This design was run with a modified .lib file in place of the original IHP SG13G2 PDK's. Gate delays, capacitances and power were changed (see the excerpt below), so these are not the results of the original IHP SG13G2. The PDK's .lef, .gds and wire RC files are unchanged.

$ cat config.mk
export PLATFORM = ihp-sg13g2
export DESIGN_NAME = sync_fifo_mc_flat
export DESIGN_NICKNAME = d
export VERILOG_FILES = /design/src/rtl/sync_fifo_mc_pkg.sv /design/src/rtl/sync_fifo_mc_if.sv /design/src/rtl/sync_fifo_mc_ch_ctrl.sv /design/src/rtl/sync_fifo_mc.sv /design/src/flat_wrapper.sv
export SDC_FILE = /design/constraint.sdc
export NUM_CORES = 1
export LEC_CHECK = 0
export BUFFER_PORTS_ARGS = -buffer_cell sg13g2_buf_4
export CAP_MARGIN = 25
export CORE_AREA = 20 20 239 242
export CTS_CLUSTER_DIAMETER = 60
export DETAILED_ROUTE_END_ITERATION = 6
export DIE_AREA = 0 0 259 262
export HOLD_SLACK_MARGIN = 0.12
export LIB_FILES = /design/modified/sg13g2_stdcell_typ_1p20V_25C.lib
export PLACE_DENSITY = 0.74
export SYNTH_ARGS = -nofsm -noshare
export SYNTH_HDL_FRONTEND = slang
export SYNTH_SLANG_ARGS = --single-unit
$ cat constraint.sdc
create_clock -name clk -period 4 [get_ports clk]
set_clock_uncertainty 0.1 [all_clocks]
set_input_delay 0.2 -clock clk [delete_from_list [all_inputs] [get_ports clk]]
set_output_delay 0.2 -clock clk [all_outputs]
set_load 0.005 [all_outputs]
$ cat src/rtl/sync_fifo_mc_pkg.sv
// Shared types, constants and helpers for the multi-channel synchronous FIFO.
// level_t/ch_idx_t describe the default configuration; modules size from their parameters.
package sync_fifo_mc_pkg;

  localparam int unsigned DEF_ADDR_WIDTH = 4;
  localparam int unsigned DEF_CHANNELS   = 2;
  localparam int unsigned DROP_CNT_W     = 16;

  // Channel index width, never below one bit so a single-channel build still has a port.
  function automatic int unsigned clog2_min1(input int unsigned n);
    return (n <= 32'd2) ? 32'd1 : 32'($clog2(n));
  endfunction

  typedef logic [clog2_min1(DEF_CHANNELS)-1:0] ch_idx_t;
  typedef logic [DEF_ADDR_WIDTH:0]             level_t;
  typedef logic [DROP_CNT_W-1:0]               drop_cnt_t;

endpackage

$ cat src/rtl/sync_fifo_mc_if.sv
// Handshake/status bundle between the FIFO and its user.
// Carries drop_count only when SYNC_FIFO_MC_DROP_COUNT_EN is defined.
interface sync_fifo_mc_if
  import sync_fifo_mc_pkg::*;
#(
  parameter int unsigned DATA_WIDTH = 8,
  parameter int unsigned ADDR_WIDTH = 4,
  parameter int unsigned CHANNELS   = 2
);
  localparam int unsigned CH_W = clog2_min1(CHANNELS);
  localparam int unsigned LW   = ADDR_WIDTH + 1;

  logic                     wr_en;
  logic [CH_W-1:0]          wr_ch;
  logic [DATA_WIDTH-1:0]    wr_data;
  logic [CHANNELS-1:0]      full;
  logic                     rd_en;
  logic [CH_W-1:0]          rd_ch;
  logic [DATA_WIDTH-1:0]    rd_data;
  logic                     rd_valid;
  logic [CHANNELS-1:0]      empty;
  logic [CHANNELS-1:0]      has_data;
  logic [CHANNELS*LW-1:0]   level;
  logic                     overflow;
  logic                     underflow;
`ifdef SYNC_FIFO_MC_DROP_COUNT_EN
  logic [CHANNELS*DROP_CNT_W-1:0] drop_count;
`endif

  modport master (
    output wr_en, wr_ch, wr_data, rd_en, rd_ch,
    input  full, rd_data, rd_valid, empty, has_data, level, overflow, underflow
`ifdef SYNC_FIFO_MC_DROP_COUNT_EN
    , input drop_count
`endif
  );

  modport slave (
    input  wr_en, wr_ch, wr_data, rd_en, rd_ch,
    output full, rd_data, rd_valid, empty, has_data, level, overflow, underflow
`ifdef SYNC_FIFO_MC_DROP_COUNT_EN
    , output drop_count
`endif
  );

endinterface

$ cat src/rtl/sync_fifo_mc_ch_ctrl.sv
// Per-channel pointer/level bookkeeping, accept decisions and registered status flags.
// Optional saturating drop counter under SYNC_FIFO_MC_DROP_COUNT_EN.
module sync_fifo_mc_ch_ctrl
  import sync_fifo_mc_pkg::*;
#(
  parameter int unsigned ADDR_WIDTH   = 4,
  parameter int unsigned RESERVE      = 0,
  parameter int unsigned HAS_DATA_MIN = 1
) (
  input  logic                  clk,
  input  logic                  rst,
  input  logic                  wr_req,
  input  logic                  rd_req,
  output logic                  wr_accept_c,
  output logic                  rd_accept_c,
  output logic [ADDR_WIDTH-1:0] wr_ptr_q,
  output logic [ADDR_WIDTH-1:0] rd_ptr_q,
  output logic [ADDR_WIDTH:0]   level_q,
  output logic                  full_q,
  output logic                  empty_q,
  output logic                  has_data_q
`ifdef SYNC_FIFO_MC_DROP_COUNT_EN
  ,
  output drop_cnt_t             drop_cnt_q
`endif
);
  localparam int unsigned LW    = ADDR_WIDTH + 1;
  localparam int unsigned DEPTH = 1 << ADDR_WIDTH;

  logic [ADDR_WIDTH-1:0] wr_ptr_d, rd_ptr_d;
  logic [LW-1:0]         level_d;
  logic                  full_d, empty_d, has_data_d;
`ifdef SYNC_FIFO_MC_DROP_COUNT_EN
  drop_cnt_t             drop_cnt_d;
`endif

  // Acceptance looks only at the pre-edge level: no pass-through between read and write.
  always_comb begin : next_state
    wr_accept_c = wr_req && (level_q < LW'(DEPTH));
    rd_accept_c = rd_req && (level_q != '0);
    wr_ptr_d    = wr_ptr_q + ADDR_WIDTH'(wr_accept_c);
    rd_ptr_d    = rd_ptr_q + ADDR_WIDTH'(rd_accept_c);
    level_d     = level_q + LW'(wr_accept_c) - LW'(rd_accept_c);
    full_d      = (LW'(DEPTH) - level_d) <= LW'(RESERVE);
    empty_d     = (level_d == '0);
    has_data_d  = (level_d >= LW'(HAS_DATA_MIN));
`ifdef SYNC_FIFO_MC_DROP_COUNT_EN
    drop_cnt_d  = drop_cnt_q;
    if (wr_req && !wr_accept_c && (drop_cnt_q != '1)) drop_cnt_d = drop_cnt_q + 1'b1;
`endif
  end

  always_ff @(posedge clk) begin : state_reg
    if (rst) begin
      wr_ptr_q   <= '0;
      rd_ptr_q   <= '0;
      level_q    <= '0;
      full_q     <= 1'b0;
      empty_q    <= 1'b1;
      has_data_q <= 1'b0;
`ifdef SYNC_FIFO_MC_DROP_COUNT_EN
      drop_cnt_q <= '0;
`endif
    end else begin
      wr_ptr_q   <= wr_ptr_d;
      rd_ptr_q   <= rd_ptr_d;
      level_q    <= level_d;
      full_q     <= full_d;
      empty_q    <= empty_d;
      has_data_q <= has_data_d;
`ifdef SYNC_FIFO_MC_DROP_COUNT_EN
      drop_cnt_q <= drop_cnt_d;
`endif
    end
  end

endmodule

$ cat src/rtl/sync_fifo_mc.sv
// Single-clock multi-channel FIFO: one shared RAM split into per-channel regions.
// Define SYNC_FIFO_MC_DROP_COUNT_EN to add per-channel dropped-write counters.
module sync_fifo_mc
  import sync_fifo_mc_pkg::*;
#(
  parameter int unsigned DATA_WIDTH   = 8,
  parameter int unsigned ADDR_WIDTH   = 4,
  parameter int unsigned CHANNELS     = 2,
  parameter int unsigned RESERVE      = 0,
  parameter int unsigned HAS_DATA_MIN = 1
) (
  input  logic          clk,
  input  logic          rst,
  sync_fifo_mc_if.slave bus
);
  localparam int unsigned LW        = ADDR_WIDTH + 1;
  localparam int unsigned CH_W      = clog2_min1(CHANNELS);
  localparam int unsigned RAM_AW    = CH_W + ADDR_WIDTH;
  localparam int unsigned RAM_WORDS = 1 << RAM_AW;

  logic [CHANNELS-1:0]    wr_req_c, rd_req_c, wr_acc_c, rd_acc_c;
  logic [CHANNELS-1:0]    full_q, empty_q, has_data_q;
  logic [ADDR_WIDTH-1:0]  wr_ptr_q [CHANNELS];
  logic [ADDR_WIDTH-1:0]  rd_ptr_q [CHANNELS];
  logic [LW-1:0]          level_q  [CHANNELS];
  logic [ADDR_WIDTH-1:0]  wr_ptr_sel_c, rd_ptr_sel_c;
  logic [RAM_AW-1:0]      wr_addr_c, rd_addr_c;
  logic [CHANNELS*LW-1:0] level_vec_c;
  logic [DATA_WIDTH-1:0]  mem [RAM_WORDS];
  logic [DATA_WIDTH-1:0]  rd_data_d, rd_data_q;
  logic                   rd_valid_d, rd_valid_q;
  logic                   overflow_d, overflow_q;
  logic                   underflow_d, underflow_q;

  for (genvar c = 0; c < CHANNELS; c++) begin : g_ch
    sync_fifo_mc_ch_ctrl #(
      .ADDR_WIDTH   (ADDR_WIDTH),
      .RESERVE      (RESERVE),
      .HAS_DATA_MIN (HAS_DATA_MIN)
    ) u_ctrl (
      .clk         (clk),
      .rst         (rst),
      .wr_req      (wr_req_c[c]),
      .rd_req      (rd_req_c[c]),
      .wr_accept_c (wr_acc_c[c]),
      .rd_accept_c (rd_acc_c[c]),
      .wr_ptr_q    (wr_ptr_q[c]),
      .rd_ptr_q    (rd_ptr_q[c]),
      .level_q     (level_q[c]),
      .full_q      (full_q[c]),
      .empty_q     (empty_q[c]),
      .has_data_q  (has_data_q[c])
`ifdef SYNC_FIFO_MC_DROP_COUNT_EN
      ,
      .drop_cnt_q  (bus.drop_count[c*DROP_CNT_W +: DROP_CNT_W])
`endif
    );
  end

  // Channel decode; out-of-range channel indices match no controller and are ignored silently.
  always_comb begin : ch_decode
    wr_req_c     = '0;
    rd_req_c     = '0;
    wr_ptr_sel_c = '0;
    rd_ptr_sel_c = '0;
    level_vec_c  = '0;
    for (int c = 0; c < CHANNELS; c++) begin
      wr_req_c[c] = bus.wr_en && (bus.wr_ch == CH_W'(c));
      rd_req_c[c] = bus.rd_en && (bus.rd_ch == CH_W'(c));
      if (wr_req_c[c]) wr_ptr_sel_c = wr_ptr_q[c];
      if (rd_req_c[c]) rd_ptr_sel_c = rd_ptr_q[c];
      level_vec_c[c*LW +: LW] = level_q[c];
    end
    wr_addr_c = {bus.wr_ch, wr_ptr_sel_c};
    rd_addr_c = {bus.rd_ch, rd_ptr_sel_c};
  end

  always_comb begin : out_next
    rd_valid_d  = |rd_acc_c;
    rd_data_d   = rd_data_q;
    if (rd_valid_d) rd_data_d = mem[rd_addr_c];
    overflow_d  = |(wr_req_c & ~wr_acc_c);
    underflow_d = |(rd_req_c & ~rd_acc_c);
  end

  // Storage is not reset; the pointers alone define what is valid.
  always_ff @(posedge clk) begin : ram_write
    if (!rst && (|wr_acc_c)) mem[wr_addr_c] <= bus.wr_data;
  end

  always_ff @(posedge clk) begin : out_reg
    if (rst) begin
      rd_data_q   <= '0;
      rd_valid_q  <= 1'b0;
      overflow_q  <= 1'b0;
      underflow_q <= 1'b0;
    end else begin
      rd_data_q   <= rd_data_d;
      rd_valid_q  <= rd_valid_d;
      overflow_q  <= overflow_d;
      underflow_q <= underflow_d;
    end
  end

  assign bus.rd_data   = rd_data_q;
  assign bus.rd_valid  = rd_valid_q;
  assign bus.overflow  = overflow_q;
  assign bus.underflow = underflow_q;
  assign bus.full      = full_q;
  assign bus.empty     = empty_q;
  assign bus.has_data  = has_data_q;
  assign bus.level     = level_vec_c;

endmodule

$ cat src/flat_wrapper.sv
// flat-port wrapper written by rule: the top's interface ports become plain ports
module sync_fifo_mc_flat import sync_fifo_mc_pkg::*;
#(
  parameter int unsigned DATA_WIDTH   = 8,
  parameter int unsigned ADDR_WIDTH   = 4,
  parameter int unsigned CHANNELS     = 2,
  parameter int unsigned RESERVE      = 0,
  parameter int unsigned HAS_DATA_MIN = 1
)
  (clk, rst, bus_wr_en, bus_wr_ch, bus_wr_data, bus_rd_en, bus_rd_ch, bus_full, bus_rd_data, bus_rd_valid, bus_empty, bus_has_data, bus_level, bus_overflow, bus_underflow);
  sync_fifo_mc_if #(.DATA_WIDTH(DATA_WIDTH), .ADDR_WIDTH(ADDR_WIDTH), .CHANNELS(CHANNELS)) bus_i ();
  input  logic clk;
  input  logic rst;
  input wire logic [$bits(bus_i.wr_en)-1:0] bus_wr_en;
  input wire logic [$bits(bus_i.wr_ch)-1:0] bus_wr_ch;
  input wire logic [$bits(bus_i.wr_data)-1:0] bus_wr_data;
  input wire logic [$bits(bus_i.rd_en)-1:0] bus_rd_en;
  input wire logic [$bits(bus_i.rd_ch)-1:0] bus_rd_ch;
  output wire logic [$bits(bus_i.full)-1:0] bus_full;
  output wire logic [$bits(bus_i.rd_data)-1:0] bus_rd_data;
  output wire logic [$bits(bus_i.rd_valid)-1:0] bus_rd_valid;
  output wire logic [$bits(bus_i.empty)-1:0] bus_empty;
  output wire logic [$bits(bus_i.has_data)-1:0] bus_has_data;
  output wire logic [$bits(bus_i.level)-1:0] bus_level;
  output wire logic [$bits(bus_i.overflow)-1:0] bus_overflow;
  output wire logic [$bits(bus_i.underflow)-1:0] bus_underflow;
  assign bus_i.wr_en = bus_wr_en;
  assign bus_i.wr_ch = bus_wr_ch;
  assign bus_i.wr_data = bus_wr_data;
  assign bus_i.rd_en = bus_rd_en;
  assign bus_i.rd_ch = bus_rd_ch;
  assign bus_full = bus_i.full;
  assign bus_rd_data = bus_i.rd_data;
  assign bus_rd_valid = bus_i.rd_valid;
  assign bus_empty = bus_i.empty;
  assign bus_has_data = bus_i.has_data;
  assign bus_level = bus_i.level;
  assign bus_overflow = bus_i.overflow;
  assign bus_underflow = bus_i.underflow;
  sync_fifo_mc #(.DATA_WIDTH(DATA_WIDTH), .ADDR_WIDTH(ADDR_WIDTH), .CHANNELS(CHANNELS), .RESERVE(RESERVE), .HAS_DATA_MIN(HAS_DATA_MIN)) u_core (.clk(clk), .rst(rst), .bus(bus_i));
endmodule
$ cat ihp-sg13g2_excerpts/config.mk
# Excerpt of ihp-sg13g2/config.mk
# A value set with ?= is a default, which the design's own settings replace.
export DONT_USE_CELLS += \
sg13g2_lgcp_1 \
sg13g2_sighold \
sg13g2_slgcp_1 \
sg13g2_dfrbp_2
export MIN_ROUTING_LAYER    ?= Metal2
export MAX_ROUTING_LAYER    ?= Metal5
$ cat ihp-sg13g2_excerpts/tech.lef
# Excerpt of ihp-sg13g2/lef/sg13g2_tech.lef
LAYER Metal1
  TYPE ROUTING ;
  DIRECTION HORIZONTAL ;
  PITCH 0.42 ;
  WIDTH 0.16 ;
END Metal1
LAYER Metal2
  TYPE ROUTING ;
  DIRECTION VERTICAL ;
  PITCH 0.48 ;
  WIDTH 0.20 ;
END Metal2
LAYER Metal3
  TYPE ROUTING ;
  DIRECTION HORIZONTAL ;
  PITCH 0.42 ;
  WIDTH 0.20 ;
END Metal3
LAYER Metal4
  TYPE ROUTING ;
  DIRECTION VERTICAL ;
  PITCH 0.48 ;
  WIDTH 0.20 ;
END Metal4
LAYER Metal5
  TYPE ROUTING ;
  DIRECTION HORIZONTAL ;
  PITCH 0.42 ;
  WIDTH 0.20 ;
END Metal5
# Excerpt of ihp-sg13g2/lef/sg13g2_stdcell.lef
SITE CoreSite
  CLASS CORE ;
  SIZE 0.48 BY 3.78 ;
END CoreSite
$ cat ihp-sg13g2_excerpts/setRC.tcl
# Excerpt of ihp-sg13g2/setRC.tcl
# Resistance in kohm and capacitance in pF, per um of wire. Final timing uses extracted values instead.
set_layer_rc -layer Metal2 -resistance 2.53519E-03 -capacitance 1.69121E-04
set_layer_rc -layer Metal3 -resistance 1.54329E-03 -capacitance 1.82832E-04
set_layer_rc -layer Metal4 -resistance 6.31424E-04 -capacitance 1.66454E-04
set_layer_rc -layer Metal5 -resistance 6.84051E-04 -capacitance 8.57431E-05
set_wire_rc -signal -resistance 2.07259E-03 -capacitance 1.73072E-04
set_wire_rc -clock -resistance 2.48603E-03 -capacitance 1.44812E-04
$ cat ihp-sg13g2_excerpts/modified/cells.lib
/* modified .lib: these are not the original PDK's values */
/* Excerpt of the modified library that the flow read. It holds, for a selection of cell families,
   the type with the most instances after synthesis. Some cells of the worst setup path after
   synthesis are included. Some of that path's arcs have their delay table, with only the index
   points near the path's slews and loads. Where several tables fit an arc's edges, the slowest sets
   its delay; tables that set no delay on this path are left out. The other tables are samples, cut
   to their first index points. Everything else is left out. */
/* /design/modified/sg13g2_stdcell_typ_1p20V_25C.lib (modified) */
library (sg13g2_stdcell_typ_1p20V_25C) {
  delay_model : table_lookup;
  capacitive_load_unit (1,pf);
  leakage_power_unit : "1pW";
  time_unit : "1ns";
  voltage_unit : "1V";
  nom_voltage : 1.2;
  power_lut_template (POWER_7x7ds1) {
    variable_1 : input_transition_time;
    variable_2 : total_output_net_capacitance;
  }
  lu_table_template (TIMING_DELAY_7x7ds1) {
    variable_1 : input_net_transition;
    variable_2 : total_output_net_capacitance;
  }
  power_lut_template (passive_POWER_7x1ds1) {
    variable_1 : input_transition_time;
  }
  cell (sg13g2_a22oi_1) {
    area : 10.8486;
    cell_leakage_power : 91.6509;
    pin (Y) {
      direction : "output";
      function : "!((A1*A2)+(B1*B2))";
      timing () {
        related_pin : "B1";
        timing_sense : negative_unate;
        timing_type : combinational;
        when : "(A1 * !A2)";
        cell_rise (TIMING_DELAY_7x7ds1) {
          index_1 ("0.0186, 0.0966");
          index_2 ("0.001, 0.0234");
          values ( \
            "0.088939, 0.295285", \
            "0.136646, 0.351354" \
          );
        }
      }
    }
    pin (A1) {
      direction : "input";
      capacitance : 0.00263807;
      rise_capacitance : 0.00261848;
      fall_capacitance : 0.00265765;
    }
    pin (A2) {
      direction : "input";
      capacitance : 0.00263134;
      rise_capacitance : 0.002675;
      fall_capacitance : 0.00258768;
    }
    pin (B1) {
      direction : "input";
      capacitance : 0.00258219;
      rise_capacitance : 0.00269879;
      fall_capacitance : 0.0024656;
    }
    pin (B2) {
      direction : "input";
      capacitance : 0.00256308;
      rise_capacitance : 0.00261697;
      fall_capacitance : 0.0025092;
    }
  }
  cell (sg13g2_and2_1) {
    area : 9.072;
    cell_leakage_power : 93.5748;
    pin (X) {
      direction : "output";
      function : "(A*B)";
      timing () {
        related_pin : "A";
        timing_sense : positive_unate;
        timing_type : combinational;
        cell_rise (TIMING_DELAY_7x7ds1) {
          index_1 ("0.0186, 0.0966, 0.174");
          index_2 ("0.001, 0.0234, 0.039");
          values ( \
            "0.106739, 0.217482, 0.287844", \
            "0.158564, 0.270874, 0.341114", \
            "0.192574, 0.306214, 0.376817" \
          );
        }
      }
    }
    pin (A) {
      direction : "input";
      capacitance : 0.00190692;
      rise_capacitance : 0.00190828;
      fall_capacitance : 0.00190556;
    }
    pin (B) {
      direction : "input";
      capacitance : 0.00190209;
      rise_capacitance : 0.00194212;
      fall_capacitance : 0.00186206;
    }
  }
  cell (sg13g2_buf_1) {
    area : 7.2576;
    cell_leakage_power : 84.9441;
    pin (X) {
      direction : "output";
      function : "A";
      internal_power () {
        related_pin : "A";
        rise_power (POWER_7x7ds1) {
          index_1 ("0.0186, 0.0966, 0.174");
          index_2 ("0.001, 0.0234, 0.039");
          values ( \
            "0.00582871, 0.00624691, 0.00623617", \
            "0.00555191, 0.00589469, 0.00597303", \
            "0.00559066, 0.00584212, 0.00585091" \
          );
        }
      }
    }
    pin (A) {
      direction : "input";
      capacitance : 0.00221812;
      rise_capacitance : 0.00224688;
      fall_capacitance : 0.00218937;
    }
  }
  cell (sg13g2_buf_2) {
    area : 9.072;
    pin (X) {
      direction : "output";
      function : "A";
      timing () {
        related_pin : "A";
        timing_sense : positive_unate;
        timing_type : combinational;
        cell_rise (TIMING_DELAY_7x7ds1) {
          index_1 ("0.0186, 0.0966, 0.174");
          index_2 ("0.0468, 0.078");
          values ( \
            "0.132512, 0.178465", \
            "0.172959, 0.218862", \
            "0.19995, 0.245924" \
          );
        }
      }
    }
    pin (A) {
      direction : "input";
      capacitance : 0.00256687;
      rise_capacitance : 0.00260974;
      fall_capacitance : 0.00252401;
    }
  }
  cell (sg13g2_dfrbpq_1) {
    area : 48.9888;
    cell_leakage_power : 484.99;
    pin (Q) {
      direction : "output";
      function : "IQ";
      timing () {
        related_pin : "CLK";
        timing_sense : non_unate;
        timing_type : rising_edge;
        cell_fall (TIMING_DELAY_7x7ds1) {
          index_1 ("0.0186, 0.0966");
          index_2 ("0.001, 0.0234");
          values ( \
            "0.212913, 0.288583", \
            "0.264814, 0.340657" \
          );
        }
      }
    }
    pin (CLK) {
      direction : "input";
      capacitance : 0.00279738;
      rise_capacitance : 0.00299904;
      fall_capacitance : 0.0025621;
      internal_power () {
        rise_power (passive_POWER_7x1ds1) {
          index_1 ("0.0186, 0.0966");
          values ( \
            "0.0195528, 0.0188691" \
          );
        }
      }
    }
    pin (D) {
      direction : "input";
      capacitance : 0.00143382;
      rise_capacitance : 0.00142363;
      fall_capacitance : 0.00144402;
    }
    pin (RESET_B) {
      direction : "input";
      capacitance : 0.00513753;
      rise_capacitance : 0.00514756;
      fall_capacitance : 0.00512916;
    }
    ff (IQ,IQN) {
      clear : "RESET_B'";
      clocked_on : "CLK";
      next_state : "D";
    }
  }
  cell (sg13g2_inv_1) {
    area : 5.4432;
    cell_leakage_power : 32.1316;
    pin (Y) {
      direction : "output";
      function : "!(A)";
      timing () {
        related_pin : "A";
        timing_sense : negative_unate;
        timing_type : combinational;
        cell_rise (TIMING_DELAY_7x7ds1) {
          index_1 ("0.0186, 0.0966, 0.174");
          index_2 ("0.001, 0.0234, 0.039");
          values ( \
            "0.020976, 0.0865948, 0.1307", \
            "0.0406301, 0.129927, 0.175789", \
            "0.0504485, 0.164251, 0.215462" \
          );
        }
      }
    }
    pin (A) {
      direction : "input";
      capacitance : 0.00226529;
      rise_capacitance : 0.00230617;
      fall_capacitance : 0.00222441;
    }
  }
  cell (sg13g2_mux2_1) {
    area : 18.144;
    cell_leakage_power : 192.144;
    pin (X) {
      direction : "output";
      function : "(!S*A0)+(S*A1)";
      internal_power () {
        related_pin : "S";
        rise_power (POWER_7x7ds1) {
          index_1 ("0.0186, 0.0966");
          index_2 ("0.001, 0.0234, 0.039");
          values ( \
            "0.0139782, 0.0145643, 0.0146067", \
            "0.0138376, 0.014394, 0.0144839" \
          );
        }
      }
    }
    pin (A0) {
      direction : "input";
      capacitance : 0.00211322;
      rise_capacitance : 0.00214549;
      fall_capacitance : 0.00208094;
    }
    pin (A1) {
      direction : "input";
      capacitance : 0.0021923;
      rise_capacitance : 0.00222444;
      fall_capacitance : 0.00216016;
    }
    pin (S) {
      direction : "input";
      capacitance : 0.00383824;
      rise_capacitance : 0.00387341;
      fall_capacitance : 0.00380306;
    }
  }
  cell (sg13g2_mux4_1) {
    area : 38.1024;
    pin (X) {
      direction : "output";
      function : "(A0*(!S0*!S1))+(A1*(S0*!S1))+(A2*(!S0*S1))+(A3*(S0*S1))";
      timing () {
        related_pin : "S0";
        timing_sense : negative_unate;
        timing_type : combinational;
        when : "(A2 * !A3 * S1)";
        cell_fall (TIMING_DELAY_7x7ds1) {
          index_1 ("0.0966, 0.174, 0.3294");
          index_2 ("0.001, 0.0234, 0.039");
          values ( \
            "0.274281, 0.36882, 0.416011", \
            "0.303831, 0.398268, 0.444946", \
            "0.347312, 0.441525, 0.488014" \
          );
        }
      }
    }
    pin (A0) {
      direction : "input";
      capacitance : 0.00211462;
      rise_capacitance : 0.00214767;
      fall_capacitance : 0.00208158;
    }
    pin (A1) {
      direction : "input";
      capacitance : 0.0020974;
      rise_capacitance : 0.00212842;
      fall_capacitance : 0.00206639;
    }
    pin (A2) {
      direction : "input";
      capacitance : 0.0021136;
      rise_capacitance : 0.00214533;
      fall_capacitance : 0.00208187;
    }
    pin (A3) {
      direction : "input";
      capacitance : 0.00216054;
      rise_capacitance : 0.00219138;
      fall_capacitance : 0.00212969;
    }
    pin (S0) {
      direction : "input";
      capacitance : 0.00626907;
      rise_capacitance : 0.0074713;
      fall_capacitance : 0.00506684;
    }
    pin (S1) {
      direction : "input";
      capacitance : 0.00381372;
      rise_capacitance : 0.00385571;
      fall_capacitance : 0.00377173;
    }
  }
  cell (sg13g2_nand2_1) {
    area : 7.2576;
    cell_leakage_power : 38.1854;
    pin (Y) {
      direction : "output";
      function : "!(A*B)";
      timing () {
        related_pin : "B";
        timing_sense : negative_unate;
        timing_type : combinational;
        cell_rise (TIMING_DELAY_7x7ds1) {
          index_1 ("0.0186, 0.0966");
          index_2 ("0.001, 0.0234, 0.039");
          values ( \
            "0.0336285, 0.114601, 0.169591", \
            "0.0663405, 0.169511, 0.226077" \
          );
        }
      }
    }
    pin (A) {
      direction : "input";
      capacitance : 0.0023376;
      rise_capacitance : 0.00237139;
      fall_capacitance : 0.00230382;
    }
    pin (B) {
      direction : "input";
      capacitance : 0.00241228;
      rise_capacitance : 0.00250778;
      fall_capacitance : 0.00231676;
    }
  }
  cell (sg13g2_nor2_1) {
    area : 7.2576;
    cell_leakage_power : 72.1434;
    pin (Y) {
      direction : "output";
      function : "!(A+B)";
      timing () {
        related_pin : "A";
        timing_sense : negative_unate;
        timing_type : combinational;
        cell_rise (TIMING_DELAY_7x7ds1) {
          index_1 ("0.0186, 0.0966");
          index_2 ("0.001, 0.0234, 0.039");
          values ( \
            "0.0532738, 0.219605, 0.333624", \
            "0.0833255, 0.259131, 0.373534" \
          );
        }
      }
    }
    pin (A) {
      direction : "input";
      capacitance : 0.00264539;
      rise_capacitance : 0.0026206;
      fall_capacitance : 0.00267019;
    }
    pin (B) {
      direction : "input";
      capacitance : 0.00253958;
      rise_capacitance : 0.00260371;
      fall_capacitance : 0.00247545;
    }
  }
  cell (sg13g2_o21ai_1) {
    area : 9.072;
    cell_leakage_power : 74.7176;
    pin (Y) {
      direction : "output";
      function : "!((A1+A2)*B1)";
      timing () {
        related_pin : "A1";
        timing_sense : negative_unate;
        timing_type : combinational;
        cell_rise (TIMING_DELAY_7x7ds1) {
          index_1 ("0.0186, 0.0966, 0.174");
          index_2 ("0.001, 0.0234");
          values ( \
            "0.0701836, 0.234808", \
            "0.100116, 0.268834", \
            "0.119578, 0.297953" \
          );
        }
      }
    }
    pin (A1) {
      direction : "input";
      capacitance : 0.00269724;
      rise_capacitance : 0.00277134;
      fall_capacitance : 0.00262314;
    }
    pin (A2) {
      direction : "input";
      capacitance : 0.00267248;
      rise_capacitance : 0.00282203;
      fall_capacitance : 0.00252293;
    }
    pin (B1) {
      direction : "input";
      capacitance : 0.0025677;
      rise_capacitance : 0.0026397;
      fall_capacitance : 0.00249571;
    }
  }
  cell (sg13g2_or3_1) {
    area : 12.7008;
    cell_leakage_power : 80.4692;
    pin (X) {
      direction : "output";
      function : "(A+B+C)";
      timing () {
        related_pin : "A";
        timing_sense : positive_unate;
        timing_type : combinational;
        cell_fall (TIMING_DELAY_7x7ds1) {
          index_1 ("0.0186, 0.0966, 0.174");
          index_2 ("0.001, 0.0234");
          values ( \
            "0.216733, 0.338892", \
            "0.260756, 0.383167", \
            "0.291488, 0.415828" \
          );
        }
      }
    }
    pin (A) {
      direction : "input";
      capacitance : 0.00189379;
      rise_capacitance : 0.00190151;
      fall_capacitance : 0.00188607;
    }
    pin (B) {
      direction : "input";
      capacitance : 0.00184517;
      rise_capacitance : 0.001872;
      fall_capacitance : 0.00181834;
    }
    pin (C) {
      direction : "input";
      capacitance : 0.00175425;
      rise_capacitance : 0.00182455;
      fall_capacitance : 0.00168395;
    }
  }
  cell (sg13g2_tiehi) {
    area : 7.2576;
    cell_leakage_power : 56.3241;
    pin (L_HI) {
      direction : "output";
      function : "1";
    }
  }
  cell (sg13g2_xnor2_1) {
    area : 14.5152;
    cell_leakage_power : 190.872;
    pin (Y) {
      direction : "output";
      function : "!(A^B)";
      timing () {
        related_pin : "A";
        timing_sense : non_unate;
        timing_type : combinational;
        cell_rise (TIMING_DELAY_7x7ds1) {
          index_1 ("0.0186, 0.0966, 0.174");
          index_2 ("0.001, 0.0234");
          values ( \
            "0.104441, 0.357917", \
            "0.157321, 0.419679", \
            "0.190171, 0.473025" \
          );
        }
      }
    }
    pin (A) {
      direction : "input";
      capacitance : 0.00444121;
      rise_capacitance : 0.00446743;
      fall_capacitance : 0.00441499;
    }
    pin (B) {
      direction : "input";
      capacitance : 0.00401976;
      rise_capacitance : 0.00403659;
      fall_capacitance : 0.00400294;
    }
  }
}
Results with the modified .lib:
Cells and area after synthesis, for the excerpt's cell types.
Cells by type: dfrbpq_1 (count 299, total area 14647.7 µm²); mux2_1 (count 265, total area 4808.2 µm²); buf_1 (count 70, total area 508.0 µm²); mux4_1 (count 64, total area 2438.6 µm²); nand2_1 (count 38, total area 275.8 µm²); a22oi_1 (count 35, total area 379.7 µm²); nor2_1 (count 34, total area 246.8 µm²); buf_2 (count 24, total area 217.7 µm²); and2_1 (count 23, total area 208.7 µm²); xnor2_1 (count 13, total area 188.7 µm²); or3_1 (count 9, total area 114.3 µm²); o21ai_1 (count 8, total area 72.6 µm²); inv_1 (count 7, total area 38.1 µm²); tiehi (count 1, total area 7.3 µm²); types not in the excerpt (19) (count 115, total area 1413.4 µm²); all cells (count 1005, total area 25565.4 µm²).

Cell delays on the worst setup path before layout. Ideal clock, no wire load.

Kind: register to register. Launch clock arrival: 0.0000 ns.

Arcs: dfrbpq_1 (pins CLK -> Q, edge in and out rise -> fall, input transition 0.0000 ns, load 0.0135 pF, cell delay 0.2427 ns, arrival at the output 0.2427 ns); mux2_1 (pins A1 -> X, edge in and out fall -> fall, input transition 0.0694 ns, load 0.0023 pF, cell delay 0.1428 ns, arrival at the output 0.3855 ns); nand2_1 (pins B -> Y, edge in and out fall -> rise, input transition 0.0403 ns, load 0.0038 pF, cell delay 0.0536 ns, arrival at the output 0.4390 ns); buf_4 (pins A -> X, edge in and out rise -> rise, input transition 0.0419 ns, load 0.0441 pF, cell delay 0.1246 ns, arrival at the output 0.5637 ns); buf_2 (pins A -> X, edge in and out rise -> rise, input transition 0.0637 ns, load 0.0747 pF, cell delay 0.1970 ns, arrival at the output 0.7606 ns); mux4_1 (pins S0 -> X, edge in and out rise -> fall, input transition 0.1686 ns, load 0.0025 pF, cell delay 0.3080 ns, arrival at the output 1.0686 ns); a22oi_1 (pins B1 -> Y, edge in and out fall -> rise, input transition 0.0451 ns, load 0.0025 pF, cell delay 0.1195 ns, arrival at the output 1.1881 ns); a21oi_1 (pins A1 -> Y, edge in and out rise -> fall, input transition 0.1285 ns, load 0.0019 pF, cell delay 0.1259 ns, arrival at the output 1.3140 ns); or3_1 (pins A -> X, edge in and out fall -> fall, input transition 0.0805 ns, load 0.0014 pF, cell delay 0.2541 ns, arrival at the output 1.5681 ns).

Arrival time: 1.5681 ns. Required time: 3.7233 ns. Slack: 2.1552 ns.

Results with the modified .lib:
==> results.sh <==
export IMPL_clkTransAtPathRegs_ps=30
export IMPL_viasPerCell=5.94
export IMPL_cts_tree="built"
export IMPL_crit_arrival_ps=3030
export IMPL_ir_worst_vdd_uv=4400
export IMPL_instances_no_fill=1367
export IMPL_synth_top_area_share_pct=57.3
export IMPL_hold_violations=0
export IMPL_slowest_delay_ps=400
export IMPL_cpMostUsedCell="buf_1"
export IMPL_coreArea_mm2=0.0479
export IMPL_slew_headroom_pct=67.6
export IMPL_die_area_mm2=0.0679
export IMPL_rsz0062_at_grt="no"
export IMPL_setup_tns_ps=0
export IMPL_p_per_area_mw_per_mm2=350
export IMPL_tapcell_inserted=0
export IMPL_overflow=0
export IMPL_cts_resized=0
export IMPL_die_y_um=262
export IMPL_firstDrtPassIters=4
export IMPL_htreeDepth=3
export IMPL_synthTopCellsByCount="dfrbpq_1, mux2_1, buf_1, mux4_1, nand2_1"
export IMPL_drt_iter0_markers=308
export IMPL_max_freq_mhz=335
export IMPL_dr_wl_metal3_mm=21.0
export IMPL_synth_ff_type="dfrbpq_1"
export IMPL_yosysWarnings=1
export IMPL_crit_reg2reg_launch="u_core.g_ch[1].u_ctrl.rd_ptr_q[0]"
export IMPL_drt_metal2_wl_mm=22.5
export IMPL_track_usage_pct=8.54
export IMPL_path_class="register to register"
export IMPL_nNetsFinal=1374
export IMPL_leakage_nw=1250
export IMPL_hold_start="bus_wr_en"
export IMPL_dp_cells=1300
export IMPL_end_kind="register"
export IMPL_synth_seq_cells=299
export IMPL_die_x_um=259
export IMPL_detail_route_wirelength_mm=43.9
export IMPL_cp_required_ps=4050
export IMPL_path_cells="mux2_1 > nand2_1 > buf_1 > buf_1 > buf_1 > mux4_1 > a22oi_1 > a21oi_1 > or3_1"
export IMPL_synthTopCellsByArea="dfrbpq_1, mux2_1, mux4_1"
export IMPL_critPathLaunchType="register"
export IMPL_drv_fanout=0
export IMPL_max_slew_worst_pin_slew_ps=812
export IMPL_initial_core_util_pct=53.4
export IMPL_hpwl_mm=32.0
export IMPL_ios=41
export IMPL_numCtsBuffers=49
export IMPL_final_setup_viol_count=0
export IMPL_ys_seq_area_share_pct=57.3
export IMPL_grt_pass1_vias=9119
export IMPL_yosysTopAreaCell="dfrbpq_1"
export IMPL_reg2regPathDepth=9
export IMPL_dr_wl_metal4_um=431
export IMPL_cts_sinks=299
export IMPL_rr_endpoint="u_core.bus.rd_data[6]"
export IMPL_insertion_delay_ps=330
export IMPL_vias=8118
export IMPL_wl_per_cell_um=32.1
export IMPL_antenna_found_initial=0
export IMPL_io_buffers=40
export IMPL_gp_congestion=0.491
export IMPL_hold_depth=3
export IMPL_area_delta_synth_final_pct=17.3
export IMPL_ys_types=33
export IMPL_drive_above_1_share_pct=8.05
export IMPL_cts_root_buf="buf_8"
export IMPL_hold_path_class="primary input to register"
export IMPL_cap_violations=0
export IMPL_status="finished clean"
export IMPL_grt_max_degree=9
export IMPL_min_to="u_core.bus.overflow"
export IMPL_critical_path_max_fanout=7
export IMPL_seq_area_mm2=0.0146
export IMPL_avgSynthCellArea_um2=25.4
export IMPL_syn_cell_area_mm2=0.0256
export IMPL_drcViolationCount=0
export IMPL_fin_crit_ps=2980
export IMPL_fin_crit_sh_pct=74.6
export IMPL_route_antenna_remaining_nets=0
export IMPL_cp_slowest_cell="nand2_1"
export IMPL_grt_pass1_wl_mm=66.6
export IMPL_antennaDiodeCount=0
export IMPL_num_rows=58
export IMPL_r2r_slack_ps=1020
export IMPL_maxSlewViolCount=0
export IMPL_cts_buffer_depth=3
export IMPL_multi_input_area_mm2=0.00978
export IMPL_yosysMostFrequentCell="dfrbpq_1"
export IMPL_fill_cells=2155
export IMPL_syn_inst=1005
==> where the power goes <==
part / switching (mW) / internal, mW
registers: 0.0472 / 7.45
logic: 0.169 / 0.280
clock network: 0.884 / 1.68
==> what timing repair did <==
| item | CTS | global route |
|---|---|---|
| setup buffers | 0 | 0 |
| endpoints found under the setup margin | 0 | 0 |
| hold buffers | 9 | 0 |
| hold endpoints to repair | 37 | 0 |
==> metrics by stage <==
stage          utilization [%]  setup WS, ps  total power, mW  hold slack, ps  cell area (um2)
2_1_floorplan                -          2160             7.89             290            27700
3_3_place_gp              57.9          1010             7.99             300            27700
3_5_place_dp              57.9          1010             8.00             302            27700
4_1_cts                   62.7          1010             10.5             127            30000
5_1_grt                   62.7           825             10.7             130            30000
6_report                  62.7          1020             10.5             134            30000
==> routing by layer <==
metal / part of all wire, % / track usage [%]
Metal2: 51 / 19.5
Metal4: 0.98 / 0.0948
Metal3: 48 / 14.9
Metal5: 0.023 / 0
==> registers in the layout, summed over array words and instances (netlist names) <==
name and flops:
u_core.g_ch.u_ctrl.full_q 2, u_core.bus.rd_valid 1, u_core.g_ch.u_ctrl.rd_ptr_q 8, u_core.g_ch.u_ctrl.wr_ptr_q 8, u_core.bus.rd_data 8, u_core.g_ch.u_ctrl.level_q 10, u_core.bus.underflow 1, u_core.g_ch.u_ctrl.empty_q 2
u_core.g_ch.u_ctrl.has_data_q 2, u_core.bus.overflow 1, u_core.mem 256
==> cells by family after synthesis <==
group                  after synthesis  synth area share, %
multiplexers                       329                 28.3
flip-flops                         299                 57.3
AND/OR/NAND/NOR                    156                 5.46
buffers and inverters              121                 4.44
AO/OA/AOI/OAI                       73                 2.96
XOR/XNOR                            26                 1.48
other                                1               0.0284
==> placed cells by master (no fill, tap or decap), drive strengths merged <==
cell type	count
a21o	3
mux2	265
dfrbpq	299
nand2	39
or3	9
dlygate4sd3	9
a21oi	26
nor4	2
o21ai	8
nor3	10
tiehi	299
and3	4
and2	23
buf	164
nand3	7
nor2	36
inv	12
nand4	4
nand3b	3
a22oi	35
xnor2	13
nand2b	8
a221oi	1
nor2b	11
mux4	64
xor2	13
==> critical path, delay by kind of cell (launching register included) <==
| kind | cells | cell delay [ps] |
|---|---|---|
| flops | 1 | 310 |
| mux | 2 | 320 |
| compound gates | 2 | 630 |
| buf+inv | 3 | 720 |
| simple gates | 2 | 710 |
==> final cells by class <==
type                    instances  share of cell area, %
flip-flops and latches        299                   48.8
multi-input cells             584                   32.6
tie cells                     299                   7.23
clock buffers                  53                   6.88
repair buffers                120                   4.15
clock inverters                 5                  0.194
inverters                       7                  0.127
==> how the worst max path moves through the flow <==
stage                                      startpoint                     to  slack (ps)
CTS                 u_core.g_ch[1].u_ctrl.rd_ptr_q[0]  u_core.bus.rd_data[6]        1010
global route        u_core.g_ch[1].u_ctrl.rd_ptr_q[0]  u_core.bus.rd_data[6]         830
finish              u_core.g_ch[1].u_ctrl.rd_ptr_q[0]  u_core.bus.rd_data[6]        1020
detailed placement                          bus_rd_ch  u_core.bus.rd_data[6]        1010
floorplan           u_core.g_ch[1].u_ctrl.rd_ptr_q[0]  u_core.bus.rd_data[4]        2160
global placement                            bus_rd_ch  u_core.bus.rd_data[6]        1010
No activity file was read; power rests on OpenSTA's default activity.
